[src/rtl/mips_pkg.sv]
// -----------------------------------------------------------------------------
// mips_pkg
// Shared constants and types for the 5-stage MIPS pipeline hazard controller:
// opcode/funct encodings, forwarding-select encodings, the in-flight tracker
// entry type and the forwarding priority helper.
// -----------------------------------------------------------------------------
package mips_pkg;

    localparam int INSTR_WIDTH  = 32;
    localparam int REG_ADDR_W   = 5;
    localparam int LINK_REG_IDX = 31;

    // Primary opcodes (instr[31:26])
    localparam logic [5:0] OP_RTYPE = 6'b000000;
    localparam logic [5:0] OP_J     = 6'b000010;
    localparam logic [5:0] OP_JAL   = 6'b000011;
    localparam logic [5:0] OP_BEQ   = 6'b000100;
    localparam logic [5:0] OP_BNE   = 6'b000101;
    localparam logic [5:0] OP_ADDI  = 6'b001000;
    localparam logic [5:0] OP_ADDIU = 6'b001001;
    localparam logic [5:0] OP_ANDI  = 6'b001100;
    localparam logic [5:0] OP_ORI   = 6'b001101;
    localparam logic [5:0] OP_LW    = 6'b100011;
    localparam logic [5:0] OP_SW    = 6'b101011;

    // R-type funct codes that change register usage (instr[5:0])
    localparam logic [5:0] FN_SLL = 6'b000000;
    localparam logic [5:0] FN_SRL = 6'b000010;
    localparam logic [5:0] FN_SRA = 6'b000011;
    localparam logic [5:0] FN_JR  = 6'b001000;

    // EX operand source selects
    localparam logic [1:0] FWD_RF    = 2'b00;
    localparam logic [1:0] FWD_EXMEM = 2'b10;
    localparam logic [1:0] FWD_MEMWB = 2'b01;

    // One in-flight instruction as seen by the hazard logic
    typedef struct packed {
        logic                  valid;
        logic [REG_ADDR_W-1:0] dest;
        logic [REG_ADDR_W-1:0] rs;
        logic [REG_ADDR_W-1:0] rt;
        logic                  is_load;
    } trk_entry_t;

    localparam trk_entry_t TRK_EMPTY = '0;

    // Operand source for one EX register read. EX/MEM wins over MEM/WB because
    // it holds the younger result. A load in MEM has no data yet, so it never
    // forwards from EX/MEM; the stall guarantees it is consumed from MEM/WB.
    function automatic logic [1:0] fwd_select(
        input logic                  mem_valid,
        input logic [REG_ADDR_W-1:0] mem_dest,
        input logic                  mem_is_load,
        input logic                  wb_valid,
        input logic [REG_ADDR_W-1:0] wb_dest,
        input logic [REG_ADDR_W-1:0] src
    );
        logic [1:0] sel;
        if (mem_valid && (mem_dest != '0) && (mem_dest == src) && !mem_is_load) begin
            sel = FWD_EXMEM;
        end else if (wb_valid && (wb_dest != '0) && (wb_dest == src)) begin
            sel = FWD_MEMWB;
        end else begin
            sel = FWD_RF;
        end
        return sel;
    endfunction

endpackage

[src/rtl/mips_reg_use_decode.sv]
// -----------------------------------------------------------------------------
// mips_reg_use_decode
// Combinational register-usage decode of one instruction.
//   instr    in   instruction word
//   rs, rt   out  raw source register fields
//   uses_rs  out  instruction reads rs
//   uses_rt  out  instruction reads rt
//   dest     out  destination register, 0 when nothing is written
//   is_load  out  instruction is lw
//   is_jump  out  instruction is j / jal / jr
// Unknown opcodes decode as a NOP (no uses, no dest).
// -----------------------------------------------------------------------------
module mips_reg_use_decode
    import mips_pkg::*;
#(
    parameter int INSTR_W  = INSTR_WIDTH,
    parameter int REG_AW   = REG_ADDR_W,
    parameter int LINK_REG = LINK_REG_IDX
) (
    input  logic [INSTR_W-1:0] instr,
    output logic [REG_AW-1:0]  rs,
    output logic [REG_AW-1:0]  rt,
    output logic               uses_rs,
    output logic               uses_rt,
    output logic [REG_AW-1:0]  dest,
    output logic               is_load,
    output logic               is_jump
);

    logic [5:0]        opcode_s;
    logic [5:0]        funct_s;
    logic [REG_AW-1:0] rd_s;
    logic              unused_shamt_s;

    assign opcode_s       = instr[31:26];
    assign funct_s        = instr[5:0];
    assign rs             = instr[25:21];
    assign rt             = instr[20:16];
    assign rd_s           = instr[15:11];
    assign unused_shamt_s = ^instr[10:6];

    // Classify the instruction into operand usage, destination and kind
    always_comb begin
        uses_rs = 1'b0;
        uses_rt = 1'b0;
        dest    = '0;
        is_load = 1'b0;
        is_jump = 1'b0;
        case (opcode_s)
            OP_RTYPE: begin
                case (funct_s)
                    FN_SLL, FN_SRL, FN_SRA: begin
                        uses_rt = 1'b1;
                        dest    = rd_s;
                    end
                    FN_JR: begin
                        uses_rs = 1'b1;
                        is_jump = 1'b1;
                    end
                    default: begin
                        uses_rs = 1'b1;
                        uses_rt = 1'b1;
                        dest    = rd_s;
                    end
                endcase
            end
            OP_ADDI, OP_ADDIU, OP_ANDI, OP_ORI: begin
                uses_rs = 1'b1;
                dest    = rt;
            end
            OP_LW: begin
                uses_rs = 1'b1;
                dest    = rt;
                is_load = 1'b1;
            end
            OP_SW, OP_BEQ, OP_BNE: begin
                uses_rs = 1'b1;
                uses_rt = 1'b1;
            end
            OP_J: begin
                is_jump = 1'b1;
            end
            OP_JAL: begin
                dest    = REG_AW'(LINK_REG);
                is_jump = 1'b1;
            end
            default: begin
                uses_rs = 1'b0;
            end
        endcase
    end

endmodule

[src/rtl/mips_hazard_ctrl.sv]
// -----------------------------------------------------------------------------
// mips_hazard_ctrl
// Pipeline sequencing controller for a 5-stage MIPS CPU. Tracks the
// destinations of instructions in EX/MEM/WB, stalls on load-use, flushes on a
// taken branch or a jump, and selects EX operand forwarding.
//   clock        in   rising-edge clock
//   reset        in   synchronous active-high reset
//   start        in   run enable; 0 freezes tracker and counter
//   id_valid     in   IF/ID holds a real instruction
//   id_instr     in   instruction in ID
//   ex_br_taken  in   beq/bne in EX resolved taken
//   pc_write_en  out  PC may advance
//   ifid_wr_en   out  IF/ID may load
//   ifid_flush   out  IF/ID loads an all-zero NOP
//   idex_bubble  out  ID/EX loads a NOP
//   fwd_a/fwd_b  out  EX rs/rt source: 00 regfile, 10 EX/MEM, 01 MEM/WB
//   stall_cnt    out  saturating count of load-use stall cycles
// -----------------------------------------------------------------------------
module mips_hazard_ctrl
    import mips_pkg::*;
#(
    parameter int INSTR_W  = INSTR_WIDTH,
    parameter int REG_AW   = REG_ADDR_W,
    parameter int LINK_REG = LINK_REG_IDX
) (
    input  logic               clock,
    input  logic               reset,
    input  logic               start,
    input  logic               id_valid,
    input  logic [INSTR_W-1:0] id_instr,
    input  logic               ex_br_taken,
    output logic               pc_write_en,
    output logic               ifid_wr_en,
    output logic               ifid_flush,
    output logic               idex_bubble,
    output logic [1:0]         fwd_a,
    output logic [1:0]         fwd_b,
    output logic [15:0]        stall_cnt
);

    logic [REG_AW-1:0] dec_rs_s;
    logic [REG_AW-1:0] dec_rt_s;
    logic              dec_uses_rs_s;
    logic              dec_uses_rt_s;
    logic [REG_AW-1:0] dec_dest_s;
    logic              dec_is_load_s;
    logic              dec_is_jump_s;

    trk_entry_t trk_ex_r;
    trk_entry_t trk_mem_r;
    trk_entry_t trk_wb_r;
    trk_entry_t ex_next_s;

    logic [15:0] stall_cnt_r;
    logic        load_use_s;
    logic        stall_count_s;
    logic        bubble_s;
    logic        unused_trk_s;

    mips_reg_use_decode #(
        .INSTR_W  (INSTR_W),
        .REG_AW   (REG_AW),
        .LINK_REG (LINK_REG)
    ) u_decode (
        .instr    (id_instr),
        .rs       (dec_rs_s),
        .rt       (dec_rt_s),
        .uses_rs  (dec_uses_rs_s),
        .uses_rt  (dec_uses_rt_s),
        .dest     (dec_dest_s),
        .is_load  (dec_is_load_s),
        .is_jump  (dec_is_jump_s)
    );

    // Fields the hazard logic never looks at once an entry leaves EX
    assign unused_trk_s = ^{trk_mem_r.rs, trk_mem_r.rt, trk_wb_r.rs, trk_wb_r.rt, trk_wb_r.is_load};

    // Load in EX whose result the ID instruction needs next cycle
    always_comb begin
        if (trk_ex_r.valid && trk_ex_r.is_load && (trk_ex_r.dest != '0)) begin
            load_use_s = (dec_uses_rs_s && (dec_rs_s == trk_ex_r.dest)) ||
                         (dec_uses_rt_s && (dec_rt_s == trk_ex_r.dest));
        end else begin
            load_use_s = 1'b0;
        end
    end

    // A taken branch squashes the stalled instruction, so that cycle is not a stall
    assign stall_count_s = start && !ex_br_taken && load_use_s;

    // Pipeline control priority: reset, freeze, taken branch, load-use, jump
    always_comb begin
        pc_write_en = 1'b1;
        ifid_wr_en  = 1'b1;
        ifid_flush  = 1'b0;
        bubble_s    = 1'b0;
        if (reset) begin
            pc_write_en = 1'b1;
        end else if (!start) begin
            pc_write_en = 1'b0;
            ifid_wr_en  = 1'b0;
        end else if (ex_br_taken) begin
            ifid_flush  = 1'b1;
            bubble_s    = 1'b1;
        end else if (load_use_s) begin
            pc_write_en = 1'b0;
            ifid_wr_en  = 1'b0;
            bubble_s    = 1'b1;
        end else if (id_valid && dec_is_jump_s) begin
            ifid_flush  = 1'b1;
        end else begin
            pc_write_en = 1'b1;
        end
    end

    assign idex_bubble = bubble_s;

    // Entry that enters EX on the next advance
    always_comb begin
        if (bubble_s || !id_valid) begin
            ex_next_s = TRK_EMPTY;
        end else begin
            ex_next_s.valid   = 1'b1;
            ex_next_s.dest    = dec_dest_s;
            ex_next_s.rs      = dec_rs_s;
            ex_next_s.rt      = dec_rt_s;
            ex_next_s.is_load = dec_is_load_s;
        end
    end

    // In-flight tracker shift register EX -> MEM -> WB
    always_ff @(posedge clock) begin
        if (reset) begin
            trk_ex_r  <= TRK_EMPTY;
            trk_mem_r <= TRK_EMPTY;
            trk_wb_r  <= TRK_EMPTY;
        end else if (start) begin
            trk_ex_r  <= ex_next_s;
            trk_mem_r <= trk_ex_r;
            trk_wb_r  <= trk_mem_r;
        end else begin
            trk_ex_r  <= trk_ex_r;
            trk_mem_r <= trk_mem_r;
            trk_wb_r  <= trk_wb_r;
        end
    end

    // Saturating load-use stall counter
    always_ff @(posedge clock) begin
        if (reset) begin
            stall_cnt_r <= 16'h0000;
        end else if (stall_count_s && (stall_cnt_r != 16'hFFFF)) begin
            stall_cnt_r <= stall_cnt_r + 16'h0001;
        end else begin
            stall_cnt_r <= stall_cnt_r;
        end
    end

    assign stall_cnt = stall_cnt_r;

    // Forwarding selects from the registered tracker, held while frozen
    always_comb begin
        if (reset) begin
            fwd_a = FWD_RF;
            fwd_b = FWD_RF;
        end else begin
            fwd_a = fwd_select(trk_mem_r.valid, trk_mem_r.dest, trk_mem_r.is_load,
                               trk_wb_r.valid, trk_wb_r.dest, trk_ex_r.rs);
            fwd_b = fwd_select(trk_mem_r.valid, trk_mem_r.dest, trk_mem_r.is_load,
                               trk_wb_r.valid, trk_wb_r.dest, trk_ex_r.rt);
        end
    end

endmodule
[config.mk]
export PLATFORM = asap7
export DESIGN_NAME = mips_hazard_ctrl
export DESIGN_NICKNAME = d
export VERILOG_FILES = /design/src/rtl/mips_pkg.sv /design/src/rtl/mips_reg_use_decode.sv /design/src/rtl/mips_hazard_ctrl.sv
export SDC_FILE = /design/constraint.sdc
export NUM_CORES = 1
export LEC_CHECK = 0
export ABC_AREA = 1
export BUFFER_PORTS_ARGS = -buffer_cell BUFx4_ASAP7_75t_R
export CAP_MARGIN = 20
export CORE_UTILIZATION = 40
export CORNER = BC
export DETAILED_ROUTE_END_ITERATION = 8
export MAX_ROUTING_LAYER = M5
export PLACE_DENSITY_LB_ADDON = 0.08
export SYNTH_ARGS = -nofsm -noshare
export SYNTH_HDL_FRONTEND = slang
export SYNTH_SLANG_ARGS = --single-unit
[constraint.sdc]
# times in ps, capacitances in fF
create_clock -name clock -period 590 [get_ports clock]
set_input_delay 118 -clock clock [delete_from_list [all_inputs] [get_ports clock]]
set_output_delay 118 -clock clock [all_outputs]
set_load 2 [all_outputs]
==> impl_metrics.env, run 1 <==
export IMPL_outcome="complete, no violations"
export IMPL_hold_viol_final=0
export IMPL_drtPass1Iterations=2
export IMPL_maxSlewViolCount=0
export IMPL_cts_resized=0
export IMPL_tns_ps=0
export IMPL_drc=0
export IMPL_grt_overflow_total=0
export IMPL_swShare=0.280
export IMPL_ys_types=32
export IMPL_h_tree_depth=2
export IMPL_slew_headroom=0.511
export IMPL_ys_warn_count=1
export IMPL_gr_usage_all_layers=0.0857
export IMPL_vias_per_cell=6.28
export IMPL_critPathSlowestCell="INVx1"
export IMPL_crit_path_end_kind="output pin"
export IMPL_m3_length_um=442
export IMPL_numPortBuffers=55
export IMPL_grt_pass1_vias=3262
export IMPL_period_share=0.713
export IMPL_rows=41
export IMPL_areaGrowthSynthToFinish_pct=12.2
export IMPL_dieArea_um2=180
export IMPL_mostFrequentLayoutCell="BUFx4"
export IMPL_maxUsedRoutingLayer="M5"
export IMPL_cp_slowest_stage_delay_ps=69
export IMPL_power_mw=0.237
export IMPL_cts_tree="done"
export IMPL_p_switching_mw=0.0665
export IMPL_dp_hpwl_um=696
export IMPL_cp_required_ps=472
export IMPL_final_nets=471
export IMPL_p_comb_frac=0.214
export IMPL_syn_inst=393
export IMPL_vias=3235
export IMPL_hold_class="reg2reg"
export IMPL_postCtsSetupBuffers=0
export IMPL_rsz0062_at_grt="false"
export IMPL_setup_viol=0
export IMPL_clk_latency_ps=43
export IMPL_drt_iter0_drc=64
export IMPL_pwr_share_seq=0.526
export IMPL_wl_m4_um=34
export IMPL_min_period_ps=421
export IMPL_max_cap_violations=0
export IMPL_grt_first_pass_wirelength_mm=1.53
export IMPL_power_density_nw_per_um2=4070
export IMPL_synth_area_um2=52.0
export IMPL_ys_seq_area_frac=0.258
export IMPL_wl_m2_um=413
export IMPL_die_h_um=13.4
export IMPL_wl_um=919
export IMPL_cts_sinks=46
export IMPL_finalHoldWorstSlack_ps=38.6
export IMPL_cp_data_arrival_time_ps=303
export IMPL_dpl_instance_area_um2=57.7
export IMPL_die_x_um=13.4
export IMPL_critPathLaunchType="input port"
export IMPL_antenna_cells=0
export IMPL_holdPathStages=1
export IMPL_synth_avg_cell_area_um2=0.132
export IMPL_tightest_slew_ps=156
export IMPL_ys_seq_elements=46
export IMPL_max_freq_ghz=2.38
export IMPL_p_clk_frac=0.260
export IMPL_skew_ps=2.16
export IMPL_ant_nets=0
export IMPL_root_buffer="BUFx4"
export IMPL_gp_congestion=0.528
export IMPL_cts_made_buffers=5
export IMPL_ir_drop_mv=1.19
export IMPL_path_clk_slew_ps=19
export IMPL_crit_type="in2out"
export IMPL_crit_chain="BUFx4 > INVx1 > NOR2x1 > OAI21x1 > INVx1 > BUFx4"
export IMPL_grt_max_degree=52
export IMPL_initial_core_util=0.414
export IMPL_reg2regPathDepth=8
export IMPL_nFillCells=681
export IMPL_pin_count=61
export IMPL_stdcell_area_um2=58.4
export IMPL_drive_above_1_share=0.321
export IMPL_clockBufferDepth=2
export IMPL_layout_common_cells="BUFx4 (60), AOI21x1 (52), DFFHQNx1 (46)"
export IMPL_wl_per_cell_um=1.78
export IMPL_internal_power_mw=0.171
export IMPL_syn_nets=430
export IMPL_fin_util=0.465
export IMPL_hold_buffers=0
export IMPL_crit_fanout=32
export IMPL_p_leak_nw=36.9
export IMPL_core_area_um2=126
[layout make-up]
type                            instances  area, µm²  area share
Tap cell                               82       2.39      0.0410
Inverter                               44       2.03      0.0347
Multi-Input combinational cell        281       34.2       0.586
Clock buffer                            6      0.627      0.0107
Timing Repair Buffer                   56       5.70      0.0977
Sequential cell                        46       13.4       0.230
[cells by family after synthesis]
group,synth area share
compound gates,0.210
xor+xnor,0.129
buf+inv,0.0846
flops,0.258
simple gates,0.318
[critical path: cells and delay by family]
| kind | cells | cell delay (ps) |
|---|---|---|
| buffers and inverters | 4 | 127 |
| AND/OR/NAND/NOR | 1 | 25 |
| AO/OA/AOI/OAI | 1 | 13 |
[power groups by stage]
stage          logic (mW)  registers [mW]  clock network, mW
2_1_floorplan      0.0394           0.129                  0
3_3_place_gp       0.0511           0.129                  0
3_5_place_dp       0.0511           0.129                  0
4_1_cts            0.0512           0.125             0.0637
5_1_grt            0.0532           0.125             0.0660
6_report           0.0508           0.125             0.0618
[layer usage]
layer / global-route usage / vias up
M7: - / -
M6: - / 0
M5: 0.0214 / 0
M4: 0.0156 / 29
M3: 0.127 / 85
M2: 0.156 / 1754
M1: - / 1367
[state kept, by name (all words and copies together), names as in the netlist]
name / cells
trk_wb_r: 6
trk_ex_r: 17
stall_cnt: 16
trk_mem_r: 7
[metrics by stage]
stage,setup WS [ps],cells
global route,163,515
global placement,175,509
floorplan,194,393
finish,169,515
CTS,176,515
detailed placement,177,509
[synth_stat cells]
| master | n | area share |
|---|---|---|
| AOI21x1 | 52 | 0.12 |
| DFFHQNx1 | 46 | 0.26 |
| INVx1 | 39 | 0.033 |
| NAND3x1 | 34 | 0.10 |
| NAND2x1 | 29 | 0.049 |
| NOR2x1 | 27 | 0.045 |
| XOR2x2 | 25 | 0.077 |
| OAI21x1 | 24 | 0.054 |
| AO21x1 | 22 | 0.037 |
| XNOR2x2 | 17 | 0.052 |
| OR2x2 | 16 | 0.027 |
| BUFx2 | 13 | 0.018 |
| AND3x1 | 5 | 0.0084 |
| AND5x1 | 5 | 0.011 |
| OR4x1 | 5 | 0.0098 |
| BUFx6f | 4 | 0.011 |
| INVx2 | 4 | 0.0045 |
| NOR2x2 | 4 | 0.011 |
| NAND2x2 | 3 | 0.0084 |
| NAND3x2 | 3 | 0.017 |
| NOR3x1 | 3 | 0.0092 |
| AND4x1 | 2 | 0.0039 |
| BUFx12f | 2 | 0.010 |
| AND2x2 | 1 | 0.0017 |
| AND3x4 | 1 | 0.0039 |
| AND4x2 | 1 | 0.0022 |
| AO32x1 | 1 | 0.0022 |
| BUFx3 | 1 | 0.0017 |
| BUFx4f | 1 | 0.0022 |
| BUFx5 | 1 | 0.0022 |
| INVx4 | 1 | 0.0017 |
| NOR3x2 | 1 | 0.0056 |
[final timing paths]
path                              startpoint                         to  slack, ps
setup / recovery                       start                idex_bubble        169
hold reg to reg   trk_mem_r[16]$_SDFFE_PP0P_  trk_wb_r[16]$_SDFFE_PP0P_         39
hold / removal    trk_mem_r[16]$_SDFFE_PP0P_  trk_wb_r[16]$_SDFFE_PP0P_         39
setup reg to reg   stall_cnt[0]$_SDFFE_PP0P_  stall_cnt[0]$_SDFFE_PP0P_        281
Note: power is estimated with default switching activity, not from simulation.
==> run 2: changes to the inputs <==
==> constraint.sdc (replaced) <==
# times in ps, capacitances in fF
create_clock -name clock -period 340 [get_ports clock]
set_input_delay 68 -clock clock [delete_from_list [all_inputs] [get_ports clock]]
set_output_delay 68 -clock clock [all_outputs]
set_load 2 [all_outputs]
==> impl_metrics.env, run 2 (synthesis results as in run 1) <==
export IMPL_tightest_slew_ps=101
export IMPL_max_cap_violations=0
export IMPL_hold_viol_final=0
export IMPL_cts_tree="done"
export IMPL_grt_pass1_vias=3377
export IMPL_hold_class="reg2reg"
export IMPL_ir_drop_mv=2.25
export IMPL_core_area_um2=126
export IMPL_root_buffer="BUFx4"
export IMPL_setup_viol=0
export IMPL_cts_resized=0
export IMPL_tns_ps=0
export IMPL_clockBufferDepth=2
export IMPL_hold_buffers=0
export IMPL_vias=3305
export IMPL_rsz0062_at_grt="false"
export IMPL_period_share=0.921
export IMPL_drive_above_1_share=0.329
export IMPL_largest_register_ffs=17
export IMPL_gr_usage_all_layers=0.0897
export IMPL_drt_iter0_drc=24
export IMPL_dp_hpwl_um=722
export IMPL_wl_m4_um=33
export IMPL_drc=0
export IMPL_min_period_ps=313
export IMPL_grt_max_degree=33
export IMPL_critPathLaunchType="register"
export IMPL_gp_congestion=0.532
export IMPL_layout_common_cells="BUFx4 (60), AOI21x1 (52), DFFHQNx1 (46)"
export IMPL_rows=41
export IMPL_crit_type="reg2out"
export IMPL_postCtsSetupBuffers=0
export IMPL_cp_required_ps=272
export IMPL_wl_m2_um=429
export IMPL_die_h_um=13.4
export IMPL_ant_nets=0
export IMPL_final_nets=474
export IMPL_path_clk_slew_ps=20
export IMPL_wl_per_cell_um=1.82
export IMPL_top_register="trk_ex_r"
export IMPL_antenna_cells=0
export IMPL_nFillCells=673
export IMPL_clk_latency_ps=43
export IMPL_cp_data_arrival_time_ps=245
export IMPL_final_instance_count_excl_fill=520
export IMPL_vias_per_cell=6.36
export IMPL_numPortBuffers=55
export IMPL_drtPass1Iterations=3
export IMPL_wl_um=946
export IMPL_finalHoldWorstSlack_ps=37.4
export IMPL_fin_util=0.469
export IMPL_dieArea_um2=180
export IMPL_mostFrequentLayoutCell="BUFx4"
export IMPL_power_density_nw_per_um2=7450
export IMPL_p_leak_nw=37.4
export IMPL_cts_made_buffers=5
export IMPL_cts_sinks=46
export IMPL_h_tree_depth=2
export IMPL_m3_length_um=453
export IMPL_crit_path_end_kind="output pin"
export IMPL_die_x_um=13.4
export IMPL_initial_core_util=0.414
export IMPL_areaGrowthSynthToFinish_pct=13.3
export IMPL_grt_first_pass_wirelength_mm=1.60
export IMPL_slew_headroom=0.684
export IMPL_grt_overflow_total=0
export IMPL_maxSlewViolCount=0
export IMPL_max_freq_ghz=3.19
export IMPL_crit_fanout=5
export IMPL_skew_ps=2.52
export IMPL_dp_cells=512
export IMPL_pin_count=61
export IMPL_outcome="complete, no violations"
run 2: worst max-delay path, stage by stage (launching register included):
cell and delay [ps]:
DFFHQNx1 55, XNOR2x2 28, NOR2x1 10, NAND3x1 16
INVx1 11, OAI21x1 7, AOI21x1 18, NAND2x1 14
AND3x1 20, BUFx4 19
run 2: metal layers:
| layer | vias up | share of wire | track usage |
|---|---|---|---|
| M1 | 1376 | - | - |
| M2 | 1789 | 0.45 | 0.161 |
| M3 | 111 | 0.48 | 0.137 |
| M4 | 29 | 0.035 | 0.0145 |
| M5 | 0 | 0.032 | 0.0212 |
| M6 | 0 | 0 | - |
| M7 | - | 0 | - |
run 2: cell type report:
type / instances / area (µm²) / share of cell area
Multi-Input combinational cell: 281 / 34.2 / 0.580
Tap cell: 82 / 2.39 / 0.0406
Inverter: 44 / 2.03 / 0.0344
Sequential cell: 46 / 13.4 / 0.228
Timing Repair Buffer: 59 / 5.96 / 0.101
Clock buffer: 8 / 0.933 / 0.0158
run 2: where the power goes:
group          switching, mW  internal [mW]  total (mW)  leakage [nW]
clock network         0.0680         0.0660       0.134         0.739
registers            0.00750          0.209       0.216          7.54
logic                 0.0437         0.0449      0.0886          29.1
total                  0.119          0.320       0.439          37.4
run 2: final timing paths:
kind	start	endpoint	slack (ps)	depth (start not counted)
max	trk_ex_r[13]$_SDFFE_PP0P_	ifid_flush	27	9
max reg2reg	trk_ex_r[13]$_SDFFE_PP0P_	trk_ex_r[8]$_SDFFE_PP0P_	91	10
min	trk_mem_r[16]$_SDFFE_PP0P_	trk_wb_r[16]$_SDFFE_PP0P_	37	1
min reg2reg	trk_mem_r[16]$_SDFFE_PP0P_	trk_wb_r[16]$_SDFFE_PP0P_	37	1
run 2: through the flow:
stage	setup WS, ps	power [mW]	area [µm²]
final	26.9	0.439	58.9
after global routing	16.4	0.451	58.9
after floorplan	44.5	0.291	52.0
after global placement	32.3	0.313	58.0
after detailed placement	30.2	0.314	58.0
after CTS	23.7	0.442	58.9
==> run 3: changes to the inputs <==
--- a/config.mk
+++ b/config.mk
@@ -15,4 +15,6 @@
 export PLACE_DENSITY_LB_ADDON = 0.08
 export SYNTH_ARGS = -nofsm -noshare
 export SYNTH_HDL_FRONTEND = slang
+export SYNTH_HIERARCHICAL = 1
+export SYNTH_MINIMUM_KEEP_SIZE = 0
 export SYNTH_SLANG_ARGS = --single-unit
==> impl_metrics.env, run 3 <==
export IMPL_drive_above_1_share=0.345
export IMPL_internal_power_mw=0.298
export IMPL_ys_seq_elements=46
export IMPL_mostFrequentLayoutCell="BUFx4"
export IMPL_maxSlewViolCount=0
export IMPL_rows=43
export IMPL_gr_usage_all_layers=0.0905
export IMPL_path_clk_slew_ps=21
export IMPL_tightest_slew_ps=88.3
export IMPL_skew_ps=2.45
export IMPL_cp_slowest_stage_delay_ps=19
export IMPL_power_density_nw_per_um2=6850
export IMPL_p_comb_frac=0.216
export IMPL_wl_per_cell_um=1.81
export IMPL_grt_overflow_total=0
export IMPL_h_tree_depth=2
export IMPL_synth_most_common_cell="AOI21x1"
export IMPL_grt_first_pass_wirelength_mm=1.68
export IMPL_dpl_instance_area_um2=61.1
export IMPL_max_freq_ghz=3.04
export IMPL_crit_path_end_kind="output pin"
export IMPL_ys_types=33
export IMPL_swShare=0.296
export IMPL_drtPass1Iterations=3
export IMPL_setup_viol=0
export IMPL_crit_type="in2out"
export IMPL_stdcell_area_um2=61.8
export IMPL_rsz0062_at_grt="false"
export IMPL_crit_buf_inv=6
export IMPL_hold_buffers=0
export IMPL_max_cap_violations=0
export IMPL_numPortBuffers=55
export IMPL_largest_register_ffs=17
export IMPL_critPathSlowestCell="BUFx4"
export IMPL_clockBufferDepth=2
export IMPL_p_leak_nw=39.8
export IMPL_antenna_cells=0
export IMPL_vias=3420
export IMPL_synth_avg_cell_area_um2=0.127
export IMPL_nFillCells=714
export IMPL_dp_hpwl_um=788
export IMPL_critPathLaunchType="input port"
export IMPL_drc=0
export IMPL_postCtsSetupBuffers=0
export IMPL_wl_mm=1.01
export IMPL_grt_pass1_vias=3442
export IMPL_tns_ps=0
export IMPL_post_place_ws_ps=10.5
export IMPL_cts_made_buffers=5
export IMPL_synth_area_top_cells="DFFHQNx1 (24%), AOI21x1 (10%), NAND3x1 (9.3%)"
export IMPL_post_synth_top_area_fraction=0.242
export IMPL_syn_inst=436
export IMPL_wl_m2_um=460
export IMPL_yosys_area_top_type="DFFHQNx1"
export IMPL_top_register="trk_ex_r"
export IMPL_drt_iter0_drc=74
export IMPL_m3_length_um=473
export IMPL_layout_common_cells="BUFx4 (60), AOI21x1 (49), INVx1 (46), DFFHQNx1 (46), NAND2x1 (45)"
export IMPL_p_switching_mw=0.125
export IMPL_final_nets=508
export IMPL_ys_warn_count=33
export IMPL_slew_headroom=0.724
export IMPL_die_x_um=13.8
export IMPL_multi_input_area_um2=36.2
export IMPL_crit_fanout=3
export IMPL_hold_viol_final=0
export IMPL_wl_m4_um=50
export IMPL_min_period_ps=329
export IMPL_cts_sinks=46
export IMPL_areaGrowthSynthToFinish_pct=11.7
export IMPL_crit_chain="BUFx4 > INVx2 > NOR3x1 > NAND2x2 > NAND2x2 > INVx2 > NAND3x1 > INVx1 > AOI21x1 > NAND2x1 > NOR3x1 > OAI21x1 > AO21x1 > INVx1 > BUFx4"
export IMPL_core_area_um2=136
export IMPL_cp_required_ps=272
export IMPL_ys_seq_area_frac=0.242
export IMPL_period_share=0.966
export IMPL_p_clk_frac=0.274
export IMPL_synth_main_ff_cell="DFFHQNx1"
export IMPL_critPathTopFamily="simple AND/OR/NAND/NOR gates"
export IMPL_cts_resized=0
export IMPL_grt_max_degree=29
export IMPL_pin_count=61
export IMPL_hold_class="reg2reg"
export IMPL_ant_nets=0
export IMPL_dieArea_um2=189
export IMPL_outcome="complete, no violations"
export IMPL_cp_data_arrival_time_ps=261
export IMPL_synth_area_um2=55.3
export IMPL_root_buffer="BUFx4"
export IMPL_pwr_share_seq=0.510
export IMPL_clk_latency_ps=45
export IMPL_synth_async_reset_ratio=0
export IMPL_ir_drop_mv=2.06
export IMPL_finalWorstSetupSlack_ps=11.4
export IMPL_gp_congestion=0.521
export IMPL_ff_latch_area_um2=13.4
export IMPL_initial_core_util=0.407
export IMPL_synthTopCellsByCount="AOI21x1 (49), DFFHQNx1 (46), INVx1 (46)"
export IMPL_die_h_um=13.8
export IMPL_syn_nets=473
export IMPL_cts_tree="done"
export IMPL_vias_per_cell=6.13
## run 3: cells by family after synthesis
family,share of synthesized area
xor gates and xnor gates,0.0936
AOI/OAI and AO/OA,0.204
buffers and inverters,0.104
DFF,0.242
and+or+nand+nor,0.356
## run 3: cell type report
| class | count | share of cell area |
|---|---|---|
| Clock buffer | 7 | 0.0106 |
| Clock inverter | 1 | 0.00118 |
| Inverter | 53 | 0.0392 |
| Multi-Input combinational cell | 300 | 0.585 |
| Sequential cell | 46 | 0.217 |
| Tap cell | 86 | 0.0406 |
| Timing Repair Buffer | 65 | 0.106 |
## run 3: power groups by stage
| stage | Sequential [mW] | Combinational [mW] | Clock (mW) |
|---|---|---|---|
| floorplan | 0.222 | 0.0755 | 0 |
| global placement | 0.224 | 0.0915 | 0 |
| detailed placement | 0.224 | 0.0920 | 0 |
| CTS | 0.216 | 0.0922 | 0.119 |
| global route | 0.216 | 0.0954 | 0.125 |
| finish | 0.216 | 0.0913 | 0.116 |
## run 3: per-stage QoR
| stage | hold slack (ps) | std cells | power (mW) | util |
|---|---|---|---|---|
| 4_1_cts | 34.7 | 558 | 0.426 | 0.454 |
| 2_1_floorplan | 34.5 | 436 | 0.298 | - |
| 3_5_place_dp | 35.2 | 550 | 0.316 | 0.449 |
| 3_3_place_gp | 35.2 | 550 | 0.315 | 0.449 |
| 5_1_grt | 36.6 | 558 | 0.436 | 0.454 |
| 6_report | 34.6 | 558 | 0.423 | 0.454 |
## run 3: worst paths after layout
kind	from	to	slack (ps)	depth (start not counted)
setup reg to reg	stall_cnt[0]$_SDFFE_PP0P_	stall_cnt[1]$_SDFFE_PP0P_	84	9
setup / recovery	id_instr[27]	idex_bubble	11	15
hold / removal	trk_ex_r[0]$_SDFFE_PP0P_	trk_mem_r[0]$_SDFFE_PP0P_	35	1
hold reg to reg	trk_ex_r[0]$_SDFFE_PP0P_	trk_mem_r[0]$_SDFFE_PP0P_	35	1
## run 3: metal layers
layer / up-vias / global-route usage / share of wire
M7: - / - / 0
M2: 1833 / 0.166 / 0.46
M4: 26 / 0.0209 / 0.050
M1: 1448 / - / -
M3: 113 / 0.134 / 0.47
M5: 0 / 0.0182 / 0.023
M6: 0 / - / 0
